$ cat src/rtl/hram_slot_arbiter_if.sv
// Requester/controller bus of the HyperRAM slot arbiter.
//   m_req/m_ack/m_we/m_a/m_d/m_q : packed per-master request side, master i at
//                                  slice i (m_a[i*abits +: abits], etc.)
//   s_req/s_ack/s_we/s_a/s_d/s_q : single request port toward the controller
//   busy                         : a grant is outstanding
// modport master : the arbiter itself (drives s_*, m_ack, m_q, busy)
// modport slave  : the environment (requesters plus controller)
interface hram_slot_arbiter_if #(
  parameter int masters = 3,
  parameter int abits   = 24,
  parameter int dbits   = 8
);
  logic [masters-1:0]       m_req;
  logic [masters-1:0]       m_ack;
  logic [masters-1:0]       m_we;
  logic [masters*abits-1:0] m_a;
  logic [masters*dbits-1:0] m_d;
  logic [masters*dbits-1:0] m_q;
  logic                     s_req;
  logic                     s_ack;
  logic                     s_we;
  logic [abits-1:0]         s_a;
  logic [dbits-1:0]         s_d;
  logic [dbits-1:0]         s_q;
  logic                     busy;

  modport master (
    input  m_req, m_we, m_a, m_d, s_ack, s_q,
    output m_ack, m_q, s_req, s_we, s_a, s_d, busy
  );

  modport slave (
    output m_req, m_we, m_a, m_d, s_ack, s_q,
    input  m_ack, m_q, s_req, s_we, s_a, s_d, busy
  );
endinterface

$ cat src/rtl/hram_slot_arbiter.sv
// HyperRAM slot arbiter: shares one controller port among several masters.
// Master 0 is urgent and always wins; masters 1..masters-1 are served
// round-robin, but only while the next predicted phi2 tick is far enough
// away that a background access cannot push an urgent one past the C64
// cycle deadline.
// Ports:
//   clk      system clock
//   reset_n  synchronous active-low reset (controller shares it)
//   phi2tick one-cycle pulse per C64 cycle, used to learn the phi2 period
//   bus      hram_slot_arbiter_if.master (requester side + controller side)

// Per-master read-data holding register.
module hram_slot_lane #(
  parameter int dbits = 8
) (
  input  logic             clk,
  input  logic             reset_n,
  input  logic             load,
  input  logic [dbits-1:0] d,
  output logic [dbits-1:0] q
);
  always_ff @(posedge clk) begin
    if (!reset_n)  q <= '0;
    else if (load) q <= d;
  end
endmodule

module hram_slot_arbiter #(
  parameter int masters      = 3,
  parameter int abits        = 24,
  parameter int dbits        = 8,
  parameter int guard_cycles = 12,
  parameter int cbits        = 8
) (
  input  logic              clk,
  input  logic              reset_n,
  input  logic              phi2tick,
  hram_slot_arbiter_if.master bus
);
  localparam int               IW    = (masters > 1) ? $clog2(masters) : 1;
  localparam logic [cbits-1:0] CMAX  = '1;
  localparam logic [cbits-1:0] GUARD = cbits'(guard_cycles);

  typedef enum logic [1:0] {IDLE, BUSY, DONE} state_t;

  state_t              state, state_nx;
  logic [IW-1:0]       rr_ptr, idx, win;
  logic [cbits-1:0]    cnt, period;
  logic                valid;
  logic                window_open, grant;
  logic [masters-1:0]  elig, ack_r;
  logic                s_req_r, s_we_r, busy_r;
  logic [abits-1:0]    s_a_r;
  logic [dbits-1:0]    s_d_r;
  logic [masters-1:0][dbits-1:0] q_arr;

  assign bus.m_ack = ack_r;
  assign bus.s_req = s_req_r;
  assign bus.s_we  = s_we_r;
  assign bus.s_a   = s_a_r;
  assign bus.s_d   = s_d_r;
  assign bus.busy  = busy_r;
  assign bus.m_q   = q_arr;

  // cnt>=period first, so period-cnt cannot wrap when the tick is late.
  assign window_open = !valid || (cnt >= period) || ((period - cnt) > GUARD);

  // A master whose ack is on the bus this cycle is not yet re-requesting.
  assign elig = bus.m_req & ~ack_r;

  // Winner select: master 0 unconditionally, else round-robin over 1..masters-1
  // starting after rr_ptr, only while the guard window is open.
  always_comb begin
    int j;
    j     = 0;
    grant = 1'b0;
    win   = '0;
    if (elig[0]) begin
      grant = 1'b1;
    end else if (window_open) begin
      for (int k = 1; k < masters; k++) begin
        j = ((int'(rr_ptr) - 1 + k) % (masters - 1)) + 1;
        if (!grant && elig[j]) begin
          grant = 1'b1;
          win   = IW'(j);
        end
      end
    end
  end

  always_ff @(posedge clk) begin
    if (!reset_n) state <= IDLE;
    else          state <= state_nx;
  end

  always_comb begin
    state_nx = state;
    case (state)
      IDLE:    if (grant)     state_nx = BUSY;
      BUSY:    if (bus.s_ack) state_nx = DONE;
      DONE:                   state_nx = IDLE;
      default:                state_nx = IDLE;
    endcase
  end

  always_ff @(posedge clk) begin
    if (!reset_n) begin
      s_req_r <= 1'b0;
      s_we_r  <= 1'b0;
      s_a_r   <= '0;
      s_d_r   <= '0;
      ack_r   <= '0;
      busy_r  <= 1'b0;
      idx     <= '0;
      rr_ptr  <= IW'(masters - 1);
      cnt     <= '0;
      period  <= '0;
      valid   <= 1'b0;
    end else begin
      ack_r <= '0;

      // phi2 period learning; a saturated count means the tick was lost,
      // so the measured interval is meaningless and the guard is disabled.
      if (phi2tick) begin
        cnt    <= '0;
        period <= cnt;
        valid  <= (cnt != CMAX);
      end else begin
        if (cnt != CMAX)         cnt   <= cnt + 1'b1;
        if (cnt >= CMAX - 1'b1)  valid <= 1'b0;
      end

      case (state)
        IDLE: if (grant) begin
          idx     <= win;
          s_we_r  <= bus.m_we[win];
          s_a_r   <= bus.m_a[win*abits +: abits];
          s_d_r   <= bus.m_d[win*dbits +: dbits];
          s_req_r <= 1'b1;
          busy_r  <= 1'b1;
          if (win != '0) rr_ptr <= win;
        end
        BUSY: if (bus.s_ack) begin
          s_req_r    <= 1'b0;
          ack_r[idx] <= 1'b1;
        end
        DONE: busy_r <= 1'b0;
        default: ;
      endcase
    end
  end

  // Read data is captured on every completion, writes included.
  for (genvar i = 0; i < masters; i++) begin : g_lane
    hram_slot_lane #(.dbits(dbits)) u_lane (
      .clk     (clk),
      .reset_n (reset_n),
      .load    ((state == BUSY) && bus.s_ack && (idx == IW'(i))),
      .d       (bus.s_q),
      .q       (q_arr[i])
    );
  end
endmodule
$ cat src/flat_wrapper.sv
// flat-port wrapper written by rule: the top's interface ports become plain ports
module hram_slot_arbiter_flat 
#(
  parameter int masters      = 3,
  parameter int abits        = 24,
  parameter int dbits        = 8,
  parameter int guard_cycles = 12,
  parameter int cbits        = 8
)
  (clk, reset_n, phi2tick, bus_m_req, bus_m_we, bus_m_a, bus_m_d, bus_s_ack, bus_s_q, bus_m_ack, bus_m_q, bus_s_req, bus_s_we, bus_s_a, bus_s_d, bus_busy);
  hram_slot_arbiter_if #(.masters(masters), .abits(abits), .dbits(dbits)) bus_i ();
  input  logic clk;
  input  logic reset_n;
  input  logic phi2tick;
  input wire logic [$bits(bus_i.m_req)-1:0] bus_m_req;
  input wire logic [$bits(bus_i.m_we)-1:0] bus_m_we;
  input wire logic [$bits(bus_i.m_a)-1:0] bus_m_a;
  input wire logic [$bits(bus_i.m_d)-1:0] bus_m_d;
  input wire logic [$bits(bus_i.s_ack)-1:0] bus_s_ack;
  input wire logic [$bits(bus_i.s_q)-1:0] bus_s_q;
  output wire logic [$bits(bus_i.m_ack)-1:0] bus_m_ack;
  output wire logic [$bits(bus_i.m_q)-1:0] bus_m_q;
  output wire logic [$bits(bus_i.s_req)-1:0] bus_s_req;
  output wire logic [$bits(bus_i.s_we)-1:0] bus_s_we;
  output wire logic [$bits(bus_i.s_a)-1:0] bus_s_a;
  output wire logic [$bits(bus_i.s_d)-1:0] bus_s_d;
  output wire logic [$bits(bus_i.busy)-1:0] bus_busy;
  assign bus_i.m_req = bus_m_req;
  assign bus_i.m_we = bus_m_we;
  assign bus_i.m_a = bus_m_a;
  assign bus_i.m_d = bus_m_d;
  assign bus_i.s_ack = bus_s_ack;
  assign bus_i.s_q = bus_s_q;
  assign bus_m_ack = bus_i.m_ack;
  assign bus_m_q = bus_i.m_q;
  assign bus_s_req = bus_i.s_req;
  assign bus_s_we = bus_i.s_we;
  assign bus_s_a = bus_i.s_a;
  assign bus_s_d = bus_i.s_d;
  assign bus_busy = bus_i.busy;
  hram_slot_arbiter #(.masters(masters), .abits(abits), .dbits(dbits), .guard_cycles(guard_cycles), .cbits(cbits)) u_core (.clk(clk), .reset_n(reset_n), .phi2tick(phi2tick), .bus(bus_i));
endmodule
$ cat config.mk
export PLATFORM = asap7
export DESIGN_NAME = hram_slot_arbiter_flat
export DESIGN_NICKNAME = d
export VERILOG_FILES = /design/src/rtl/hram_slot_arbiter_if.sv /design/src/rtl/hram_slot_arbiter.sv /design/src/flat_wrapper.sv
export SDC_FILE = /design/constraint.sdc
export NUM_CORES = 1
export LEC_CHECK = 0
export BUFFER_PORTS_ARGS = -buffer_cell BUFx4_ASAP7_75t_R
export CORE_UTILIZATION = 53
export CORNER = TC
export CTS_CLUSTER_SIZE = 14
export DETAILED_ROUTE_END_ITERATION = 10
export PLACE_DENSITY = 0.94
export SLEW_MARGIN = 20
export SYNTH_ARGS = -nofsm -noshare
export SYNTH_HDL_FRONTEND = slang
export SYNTH_SLANG_ARGS = --single-unit
$ cat constraint.sdc
# times in ps, capacitances in fF
create_clock -name clk -period 460 [get_ports clk]
set_input_delay 23 -clock clk [delete_from_list [all_inputs] [get_ports clk]]
set_output_delay 23 -clock clk [all_outputs]
set_load 10 [all_outputs]
# == Word-level counts from Yosys, hierarchy flattened ==
# Index checks and enable logic that the tools add are counted.
# word_totals
word_cells,97
regBits,85
inputBits,114
# classes
n_mul,1
n_shift,2
eq_ne,7
mux,29
bitwise_logic,5
n_addsub,7
n_lt_le_gt_ge,8
reduce_logical,23
# op_table
cell,n
$shiftx 72x8->24,1
$lt 32x4->1 const B,2
$add 32x2->32 const B,1
$add 32x3->32 const B,1
$shiftx 24x6->8,1
$mux 1,16
$mux 2,6
$reduce_and 3->1,3
$add 8x1->8 const B,1
$ge 8x8->1,1
$ge 8x8->1 const B,1
$gt 8x4->1 const B,1
$ne 8x8->1 const B,1
$reduce_bool 2->1,4
$sub 8x8->8,1
$add 2x2->3 const B,2
$bmux 1 s2,3
$logic_and 1x1->1,6
$lt 2x3->1 const B,2
$reduce_and 2->1,3
$eq 2x1->1 const B,2
$eq 2x2->1 const B,2
$logic_not 2->1,2
$mul 2x2->4 const B,1
other kinds (14),18

# == Depth between registers and ports, before layout ==
# Gate-level depths: netlist (run 1).
# depth
ltp_word,17
ltp_mapped,12
ltp_nobuf,9

# == Cells and area by module ==
# Synthesis (run 1) repeated with hierarchy kept, for this count alone.
# hier_totals
cells_unflattened,576
hier_area_um2,69.051
# by_module_without_submodules
mod,area_per_inst_um2,instances,cells_per_inst
hram_slot_arbiter,53.567,1,453
hram_slot_lane,5.161,3,41

# == Worst setup path before layout (run 1) ==
# Ideal clock, no wire load.
# synth_path
kind,register to register
startpoint,register u_core.cnt[0]
endpoint,"register u_core.s_a_r[10], in the netlist u_core.bus.s_a[10]"
arrival_time_ps,395.4
path_slack_ps,44.3
stages_incl_launch_ff,13
cell_sequence,DFFHQNx1 > BUFx4f > INVx2 > OA211x2 > OR5x1 > NAND3x1 > AO221x1 > AOI211x1 > AO21x1 > BUFx6f > AOI211x1 > BUFx3 > AO221x1
# synth_via
elab_chain_len,7
# synth_lines
item,line_no,source
"start, declared",hram_slot_arbiter.sv:48,"logic [cbits-1:0] cnt, period;"
"start signal, assigned",hram_slot_arbiter.sv:129,if (cnt != CMAX) cnt <= cnt + 1'b1;
$sub 8x8->8 / $ge 8x8->1 (equally long branches),hram_slot_arbiter.sv:66,assign window_open = !valid || (cnt >= period) || ((period - cnt) > GUARD);
$gt 8x4->1 / $logic_or 1x1->1 (equally long branches),hram_slot_arbiter.sv:66,
$logic_or 1x1->1 (*),hram_slot_arbiter.sv:66,
$mux 2,hram_slot_arbiter.sv:80,end else if (window_open) begin
$mux 2,hram_slot_arbiter.sv:78,if (elig[0]) begin
$mul 2x2->4,hram_slot_arbiter.sv:137,s_a_r <= bus.m_a[win*abits +: abits];
$shiftx 72x8->24,hram_slot_arbiter.sv:137,
"end signal, assigned",hram_slot_arbiter.sv:137,
"end, declared",hram_slot_arbiter.sv:53,logic [abits-1:0] s_a_r;
# Mark *: on every way between the ends. The rest lies on a longest branch, timed or not.
# A chain may end at the register's enable or synchronous reset.

# == Final worst setup path (run 1) ==
# layout_path
startpoint,register u_core.cnt[0]
endpoint,"register u_core.s_a_r[16], in the netlist u_core.bus.s_a[16]"
# Same word-level chain as after synthesis.

==> results.cfg, run 1 <==
[clock_network]
clk_latency_ps = 66
cts_tree = built
clockRootBuffer = BUFx4
cts_buffers = 9
cts_setup_buffers = 0
clock-sinks = 84
htree_levels = 3
path_clk_slew_ps = 28
cts_hold_buffers = 40
cts_max_path_buffers = 2
cts_resized = 0

[power_and_ir_drop]
p_sw_w = 0.000222
p_sw_share_pct = 35.6
clkPwrFrac_pct = 23.8
p_leak_nw = 86.7
combPwrFrac_pct = 36.2
peakVddDrop_mv = 2.37
pwr-share-seq_pct = 40.0
p_per_area_mw_per_mm2 = 6620
power.internal_w = 0.000402

[setup_path]
critical_path_class = reg -> reg
r2r_start = u_core.cnt[0]
cp.required_ps = 513
reg2reg_slack_ps = 23
rr_endpoint = u_core.bus.s_a[16]
crit_arrival_ps = 490
end_kind = register
critPathMaxFanout = 33
r2r_cells = 10
cp-start-kind = register

[placed_design]
finalWeightedCongestion = 0.594
dpl.hpwl_mm = 1.30
portBuffers = 175
dpl_cell_area_um2 = 89.1

[floorplan]
row_count = 42
coreArea_um2 = 132
dieArea_um2 = 186
initial_utilization_pct = 54.6
io-pin-count = 176
die_height_um = 13.6
dieWidth_um = 13.6

[synth]
yosysSeqAreaShare_pct = 34.1
synth_seq_cells = 84
avgSynthCellArea_um2 = 0.123
ys_types = 33
ys_warn_count = 1
synth_area_leaders = DFFHQNx1, AND3x1, AO221x1
yosys.area.top_type_share_pct = 34.1
yosys.area.top_type = DFFHQNx1
synthCells = 583
syn_nets = 697
syn_area_um2 = 71.9

[sta]
period_minus_slack_ps = 437
worst_pin_slew_ps = 210
max_slew_margin_pct = 34.5
post-route-period-util_pct = 95.1
hold_violations = 0
fin_tns_setup_ps = 0
rsz0062_at_grt = no
setup_viol = 0
achievable-frequency_mhz = 2290
skew_ps = 4.97
finalMaxSlewViolations = 0

[worst_hold_path]
hold_path_startpoint = bus_m_a[11]
worst_hold_path_type = in -> reg
hold-path-endpoint = u_core.bus.s_a[11]
whs_path_depth = 3

[run_status]
status = finished clean

[routing]
wl_per_cell_um = 2.18
drtPass1Iterations = 4
wl_mm = 1.87
drt_iter0_markers = 245
drc_errors = 0
via_per_inst = 7.58
ant_nets = 0
via_count = 6503

[layout]
area_growth_syn_to_layout_pct = 31.1
fin_area_um2 = 94.3
fillers = 557
n_antenna_cell = 0
layout_common_cells = BUFx4, DFFHQNx1, INVx1
layout.nets = 883
drive_above_1_share_pct = 42.2
final_common_cell = BUFx4

[global_routing]
first_global_vias = 6036
grt_pass1_wl_mm = 2.86
grt_max_degree = 109
overflow = 0
grt_usage_pct = 11.9

[job]
max_cap_viol_count = 0
## synthesized netlist by cell type (all sizes together)
cell    number
NAND3        2
OA211       37
AO31         2
OR2          3
OA21        11
XNOR2       10
BUF         57
AO221       36
OAI21        4
AND3        72
DFFHQN      84
AND2        12
AOI21        6
OR3          8
AO211        2
NAND2       51
MAJ          1
AO21         5
AOI22        1
OR4          6
AO32         1
INV         83
AND4        36
NOR2         9
AOI211       2
XOR2         2
OR5          1
AO22        39
## kinds of logic (layout without fill, tap and decap cells)
logic type / Yosys count / after routing / synth area share, %
AOI/OAI and AO/OA: 146 / 146 / 26.4
adders and majority gates: 1 / 1 / 0.182
DFF: 84 / 84 / 34.1
xor gates and xnor gates: 12 / 12 / 2.72
buffers and inverters: 140 / 331 / 11.3
and+or+nand+nor: 200 / 200 / 25.4
## registers in the layout, summed over array words and instances (netlist names)
register,cells
u_core.bus.busy,1
u_core.bus.m_ack,3
u_core.bus.s_a,24
u_core.bus.s_d,8
u_core.bus.s_req,1
u_core.bus.s_we,1
u_core.cnt,8
u_core.g_lane.u_lane.q,24
u_core.idx,2
u_core.period,8
u_core.rr_ptr,1
u_core.state,2
u_core.valid,1
## worst max path at each step
| stage | start | end | slack (ps) | depth (start not counted) |
|---|---|---|---|---|
| detailed placement | u_core.cnt[3] | u_core.bus.s_a[16] | 29 | 10 |
| floorplan | u_core.cnt[0] | u_core.bus.s_a[10] | 44 | 12 |
| global route | u_core.cnt[5] | u_core.bus.s_we | 10 | 10 |
| CTS | u_core.cnt[0] | u_core.bus.s_a[16] | 29 | 10 |
| global placement | u_core.cnt[0] | u_core.bus.s_d[5] | 37 | 10 |
| finish | u_core.cnt[0] | u_core.bus.s_a[16] | 23 | 10 |
## area by class of cell
cell class                      count  area (um2)  share of cell area (%)
Clock buffer                       11        1.43                    1.52
Tap cell                           84        2.45                    2.60
Sequential cell                    84        24.5                    26.0
Clock inverter                      5       0.714                   0.758
Multi-Input combinational cell    359        39.3                    41.7
Timing Repair Buffer              232        22.2                    23.6
Inverter                           83        3.65                    3.87
## critical path, cell delays in order, from the launching register on
cell and delay [ps]:
DFFHQNx1 61, INVx2 16, OA211x2 47, OR3x1 31
AO22x1 36, MAJx2 35, XOR2x2 39, AO21x1 35
BUFx3 53, AND4x1 41, AO221x1 23
## power groups by stage
stage               Clock, W  Sequential, W  Combinational [W]
floorplan                  0       0.000257           0.000159
global placement           0       0.000259           0.000215
detailed placement         0       0.000259           0.000218
finish              0.000149       0.000250           0.000226
CTS                 0.000149       0.000250           0.000224
global route        0.000155       0.000251           0.000232
## routing by layer
layer,GRT usage [%],up-vias,wire [um]
M5,4.59,2,111
M2,26.1,3324,604
M7,0,-,0
M1,-,2453,-
M6,0,0,0
M3,23.6,606,885
M4,3.94,118,268
## through the flow
step	worst slack [ps]	std cells	util (%)	total power (W)	hold slack, ps
3_5_place_dp	29.5	800	67.7	0.000477	67.9
2_1_floorplan	44.3	583	-	0.000416	42.4
3_3_place_gp	36.9	800	67.7	0.000474	67.7
4_1_cts	29.1	856	71.5	0.000623	0.571
5_1_grt	9.76	858	71.6	0.000638	4.68
6_report	22.7	858	71.6	0.000624	9.03
Power figures use the tool's default switching activity.
==> inputs of run 2 (changes only) <==
==> constraint.sdc (replaced) <==
# times in ps, capacitances in fF
create_clock -name clk -period 460 [get_ports clk]
set_input_delay 46 -clock clk [delete_from_list [all_inputs] [get_ports clk]]
set_output_delay 46 -clock clk [all_outputs]
set_load 10 [all_outputs]
==> run 2 against run 1 <==
Effect of this change:
- total power barely moved
- non-clock buffer count decreased by 42
- hold slack improved by 6.6 ps
- clock-buffer cell count is the same
- maximum frequency is 0.56% lower
- flip-flop and latch count did not move
- critical path depth unchanged
- clock power rose by 5%
- design area is 2.6% lower
- critical path type unchanged
- largest cell class unchanged
- largest power group unchanged
==> results.cfg, run 2 (same netlist as run 1, synthesis figures left out) <==
[clock_network]
clock-sinks = 84
cts_resized = 0
cts_max_path_buffers = 2
cts_buffers = 9
htree_levels = 3
clockRootBuffer = BUFx4
clk_latency_ps = 67
cts_hold_buffers = 0
cts_tree = built
path_clk_slew_ps = 29
cts_setup_buffers = 0

[layout]
fin_cells = 816
drive_above_1_share_pct = 38.9
final_common_cell = BUFx4
area_growth_syn_to_layout_pct = 27.7
layout.nets = 841
layout_common_cells = BUFx4, DFFHQNx1, INVx1
n_antenna_cell = 0

[power_and_ir_drop]
peakVddDrop_mv = 3.52
p_sw_share_pct = 35.8
clkPwrFrac_pct = 25.0
combPwrFrac_pct = 35.0
power.internal_w = 0.000401
p_sw_w = 0.000224
p_per_area_mw_per_mm2 = 6800
p_leak_nw = 84.1
p_total_w = 0.000625
pwr-share-seq_pct = 40.0

[sta]
worst_pin_slew_ps = 164
whs_ps = 15.6
achievable-frequency_mhz = 2270
period_minus_slack_ps = 440
fin_tns_setup_ps = 0
finalMaxSlewViolations = 0
hold_violations = 0
setup_viol = 0
rsz0062_at_grt = no
max_slew_margin_pct = 48.6
skew_ps = 5.41
post-route-period-util_pct = 95.6

[global_routing]
grt_pass1_wl_mm = 2.79
grt_usage_pct = 11.7
grt_max_degree = 67
first_global_vias = 5774
overflow = 0

[placed_design]
dpl.hpwl_mm = 1.31
portBuffers = 175
finalWeightedCongestion = 0.586
dp_cells = 800

[setup_path]
cp-start-kind = register
cpPeakStageDelay_ps = 74
critPathMaxFanout = 33
critical_path_class = reg -> reg
cp.required_ps = 513
crit_arrival_ps = 493
end_kind = register
critPathSlowestCell = DFFHQNx1
worstPathCellList = XNOR2x2 > NAND2x1 > OR3x1 > AO22x1 > MAJx2 > XOR2x2 > AO21x1 > BUFx3 > AND4x1 > AO221x1

[routing]
m4_length_um = 267
drc_errors = 0
wl_m3_um = 837
wl_per_cell_um = 2.20
ant_nets = 0
drtPass1Iterations = 4
via_per_inst = 7.69
wirelength_m2_um = 584
wl_mm = 1.80
drt_iter0_markers = 304
via_count = 6273

[floorplan]
die_height_um = 13.6
dieWidth_um = 13.6
row_count = 42
initial_utilization_pct = 54.6
io-pin-count = 176
coreArea_um2 = 132
dieArea_um2 = 186

[run_status]
status = finished clean

[worst_hold_path]
worst_hold_path_type = in -> reg

[job]
max_cap_viol_count = 0
==> run 2: worst max-delay path: cells and delay by family, from the launching register on <==
family / cells / cell delay [ps]
adders and majority gates: 1 / 35
AOI/OAI and AO/OA: 3 / 93
xor gates and xnor gates: 2 / 79
DFF: 1 / 74
buffers and inverters: 1 / 54
and+or+nand+nor: 3 / 80
==> run 2: metal layers <==
layer	up-vias	track usage (%)	share of wire (%)
M1	2370	-	-
M2	3213	26.0	32
M3	576	22.8	47
M4	114	3.89	15
M5	0	4.84	6.1
M6	0	0	0
M7	-	0	0
==> run 2: through the flow <==
step | area (um2) | worst slack (ps) | utilization, %
6_report | 91.8 | 20.3 | 69.7
5_1_grt | 91.8 | 9.87 | 69.7
4_1_cts | 91.8 | 28.3 | 69.7
3_5_place_dp | 89.1 | 28.5 | 67.7
3_3_place_gp | 89.1 | 37.6 | 67.7
2_1_floorplan | 71.9 | 44.3 | -
==> run 2: worst paths after layout <==
path / start / end / depth (start not counted) / slack [ps]
worst max-delay path: u_core.period[2] / u_core.bus.s_a[3] / 10 / 20
worst min-delay path: bus_s_q[5] / u_core.g_lane[0].u_lane.q[5] / 2 / 16
worst max register to register: u_core.period[2] / u_core.bus.s_a[3] / 10 / 20
worst min register to register: u_core.bus.busy / u_core.bus.busy / 2 / 68
==> run 2: layout make-up <==
cell class	instances	area, um2
inverters	83	3.65
fillers	601	39.8
flip-flops and latches	84	24.5
clock buffers	11	1.47
well taps	84	2.45
multi-input cells	359	39.3
clock inverters	5	1.21
repair buffers	190	19.2
==> run 2: power groups by stage <==
stage | Sequential [W] | Clock [W] | Combinational [W]
after detailed placement | 0.000259 | 0 | 0.000217
after global routing | 0.000251 | 0.000164 | 0.000226
after global placement | 0.000259 | 0 | 0.000215
after CTS | 0.000250 | 0.000157 | 0.000218
after floorplan | 0.000257 | 0 | 0.000159
final | 0.000250 | 0.000156 | 0.000219
==> inputs of run 3 (changes only) <==
--- a/config.mk
+++ b/config.mk
@@ -6,11 +6,11 @@
 export NUM_CORES = 1
 export LEC_CHECK = 0
 export BUFFER_PORTS_ARGS = -buffer_cell BUFx4_ASAP7_75t_R
-export CORE_UTILIZATION = 53
+export CORE_UTILIZATION = 40
 export CORNER = TC
 export CTS_CLUSTER_SIZE = 14
 export DETAILED_ROUTE_END_ITERATION = 10
-export PLACE_DENSITY = 0.94
+export PLACE_DENSITY = 0.77
 export SLEW_MARGIN = 20
 export SYNTH_ARGS = -nofsm -noshare
 export SYNTH_HDL_FRONTEND = slang
==> run 3 against run 2 <==
Effect of this change:
- clock power increased by 6%
- clock-buffer cell count up 2
- clock skew fell by 1.1 ps
- utilization shrank 18 points
- first-iteration DRC count down 14%
- flip-flop and latch count unchanged
- cell count rose by 1.8%
- total power is 1.5% higher
- non-clock buffer count increased by 1
- maximum frequency about the same
- global-route usage decreased by 2.5 points
==> results.cfg, run 3 (same netlist as run 1, synthesis figures left out) <==
[floorplan]
dieWidth_um = 15.4
initial_utilization_pct = 40.8
row_count = 49
coreArea_um2 = 176
dieArea_um2 = 237
io-pin-count = 176
die_height_um = 15.4

[setup_path]
critical_path_class = reg -> reg
r2r_cells = 10
r2r_start = u_core.period[3]
rr_endpoint = u_core.bus.s_a[1]
reg2reg_slack_ps = 20
end_kind = register
cpPeakStageDelay_ps = 62
cp.required_ps = 512
critPathSlowestCell = DFFHQNx1
cp-start-kind = register
critPathMaxFanout = 33
cp_common_cell = AO221x1
worstPathCellList = XNOR2x1 > NAND3x1 > AOI21x1 > OR4x1 > AO221x1 > AOI211x1 > AO21x1 > BUFx3 > AND4x1 > AO221x1
crit_arrival_ps = 492

[sta]
max_slew_margin_pct = 50.5
post-route-period-util_pct = 95.7
finalMaxSlewViolations = 0
setup_viol = 0
timing.final.ws_setup_ps = 19.8
rsz0062_at_grt = no
worst_pin_slew_ps = 158
hold_violations = 0
achievable-frequency_mhz = 2270
whs_ps = 16.9
period_minus_slack_ps = 440
fin_tns_setup_ps = 0
skew_ps = 4.35

[placed_design]
dpl_cell_area_um2 = 89.6
dp_cells = 815
pre_cts_slack_ps = 26.8
portBuffers = 175
finalWeightedCongestion = 0.587
dpl.hpwl_mm = 1.36

[routing]
wl_mm = 1.86
drt_iter0_markers = 260
drtPass1Iterations = 4
via_per_inst = 7.51
ant_nets = 0
wl_per_cell_um = 2.24
drc_errors = 0
via_count = 6241

[run_status]
status = finished clean

[layout]
fin_cells = 831
n_antenna_cell = 0
area_growth_syn_to_layout_pct = 28.1
fin_area_um2 = 92.1
fillers = 911
layout_common_cells = BUFx4, DFFHQNx1, INVx1
final_common_cell = BUFx4
drive_above_1_share_pct = 39.0
layout.nets = 842

[clock_network]
cts_setup_buffers = 0
clk_latency_ps = 66
cts_resized = 0
cts_tree = built
path_clk_slew_ps = 29
clock-sinks = 84
htree_levels = 3
cts_hold_buffers = 0
cts_max_path_buffers = 2
clockRootBuffer = BUFx4
cts_buffers = 9

[job]
max_cap_viol_count = 0

[worst_hold_path]
whs_path_depth = 2
hold_path_startpoint = bus_s_q[6]
worst_hold_path_type = in -> reg
hold-path-endpoint = u_core.g_lane[0].u_lane.q[6]

[power_and_ir_drop]
p_leak_nw = 84.7
p_per_area_mw_per_mm2 = 6890
peakVddDrop_mv = 2.64

[global_routing]
grt_usage_pct = 9.22
overflow = 0
grt_max_degree = 84
first_global_vias = 5733
grt_pass1_wl_mm = 2.89
run 3: cell types whose count changed in the layout (fill, tap and decap cells not counted), sizes merged:
| cell | delta |
|---|---|
| CKINVDC | -2 |
| BUF | +3 |
run 3: worst max path at each step:
stage,endpoint,depth (start not counted),startpoint,slack [ps]
2_1_floorplan,u_core.bus.s_a[10],12,u_core.cnt[0],44
3_3_place_gp,u_core.bus.s_a[1],10,u_core.period[3],35
3_5_place_dp,u_core.bus.s_d[7],10,u_core.period[3],27
4_1_cts,u_core.bus.s_d[7],10,u_core.period[3],26
5_1_grt,u_core.bus.s_a[1],10,u_core.period[3],9
6_report,u_core.bus.s_a[1],10,u_core.period[3],20
run 3: worst max-delay path: cells and delay by family, from the launching register on:
family,cells,cell delay (ps)
AO/OA/AOI/OAI,5,136
buffers and inverters,1,51
XOR/XNOR,1,46
flip-flops,1,62
AND/OR/NAND/NOR,3,117
run 3: cell type report:
cell class | count | area [um2] | share of cell area, %
tap | 98 | 2.86 | 3.10
sequential | 84 | 24.5 | 26.6
clock buffer | 13 | 1.88 | 2.04
multi-input combinational | 359 | 39.3 | 42.7
inverter | 83 | 3.65 | 3.96
timing repair buffer | 191 | 19.3 | 21.0
clock inverter | 3 | 0.583 | 0.633
run 3: power breakdown:
group | total, W | switching, W | internal [W]
combinational | 0.000219 | 0.000129 | 0.0000904
clock | 0.000165 | 0.0000813 | 0.0000840
sequential | 0.000250 | 0.00000851 | 0.000241
run 3: layer usage:
| metal | vias up | global-route usage, % | wire, um |
|---|---|---|---|
| M1 | 2371 | - | - |
| M2 | 3276 | 22.7 | 747 |
| M3 | 494 | 16.3 | 808 |
| M4 | 98 | 3.03 | 211 |
| M5 | 2 | 3.25 | 93 |
| M6 | 0 | 0 | 0 |
| M7 | - | 0 | 0 |
run 3: through the flow:
stage          total power, W  util, %
2_1_floorplan        0.000416        -
3_3_place_gp         0.000475     50.8
3_5_place_dp         0.000477     50.8
4_1_cts              0.000637     52.2
5_1_grt              0.000651     52.2
6_report             0.000634     52.2
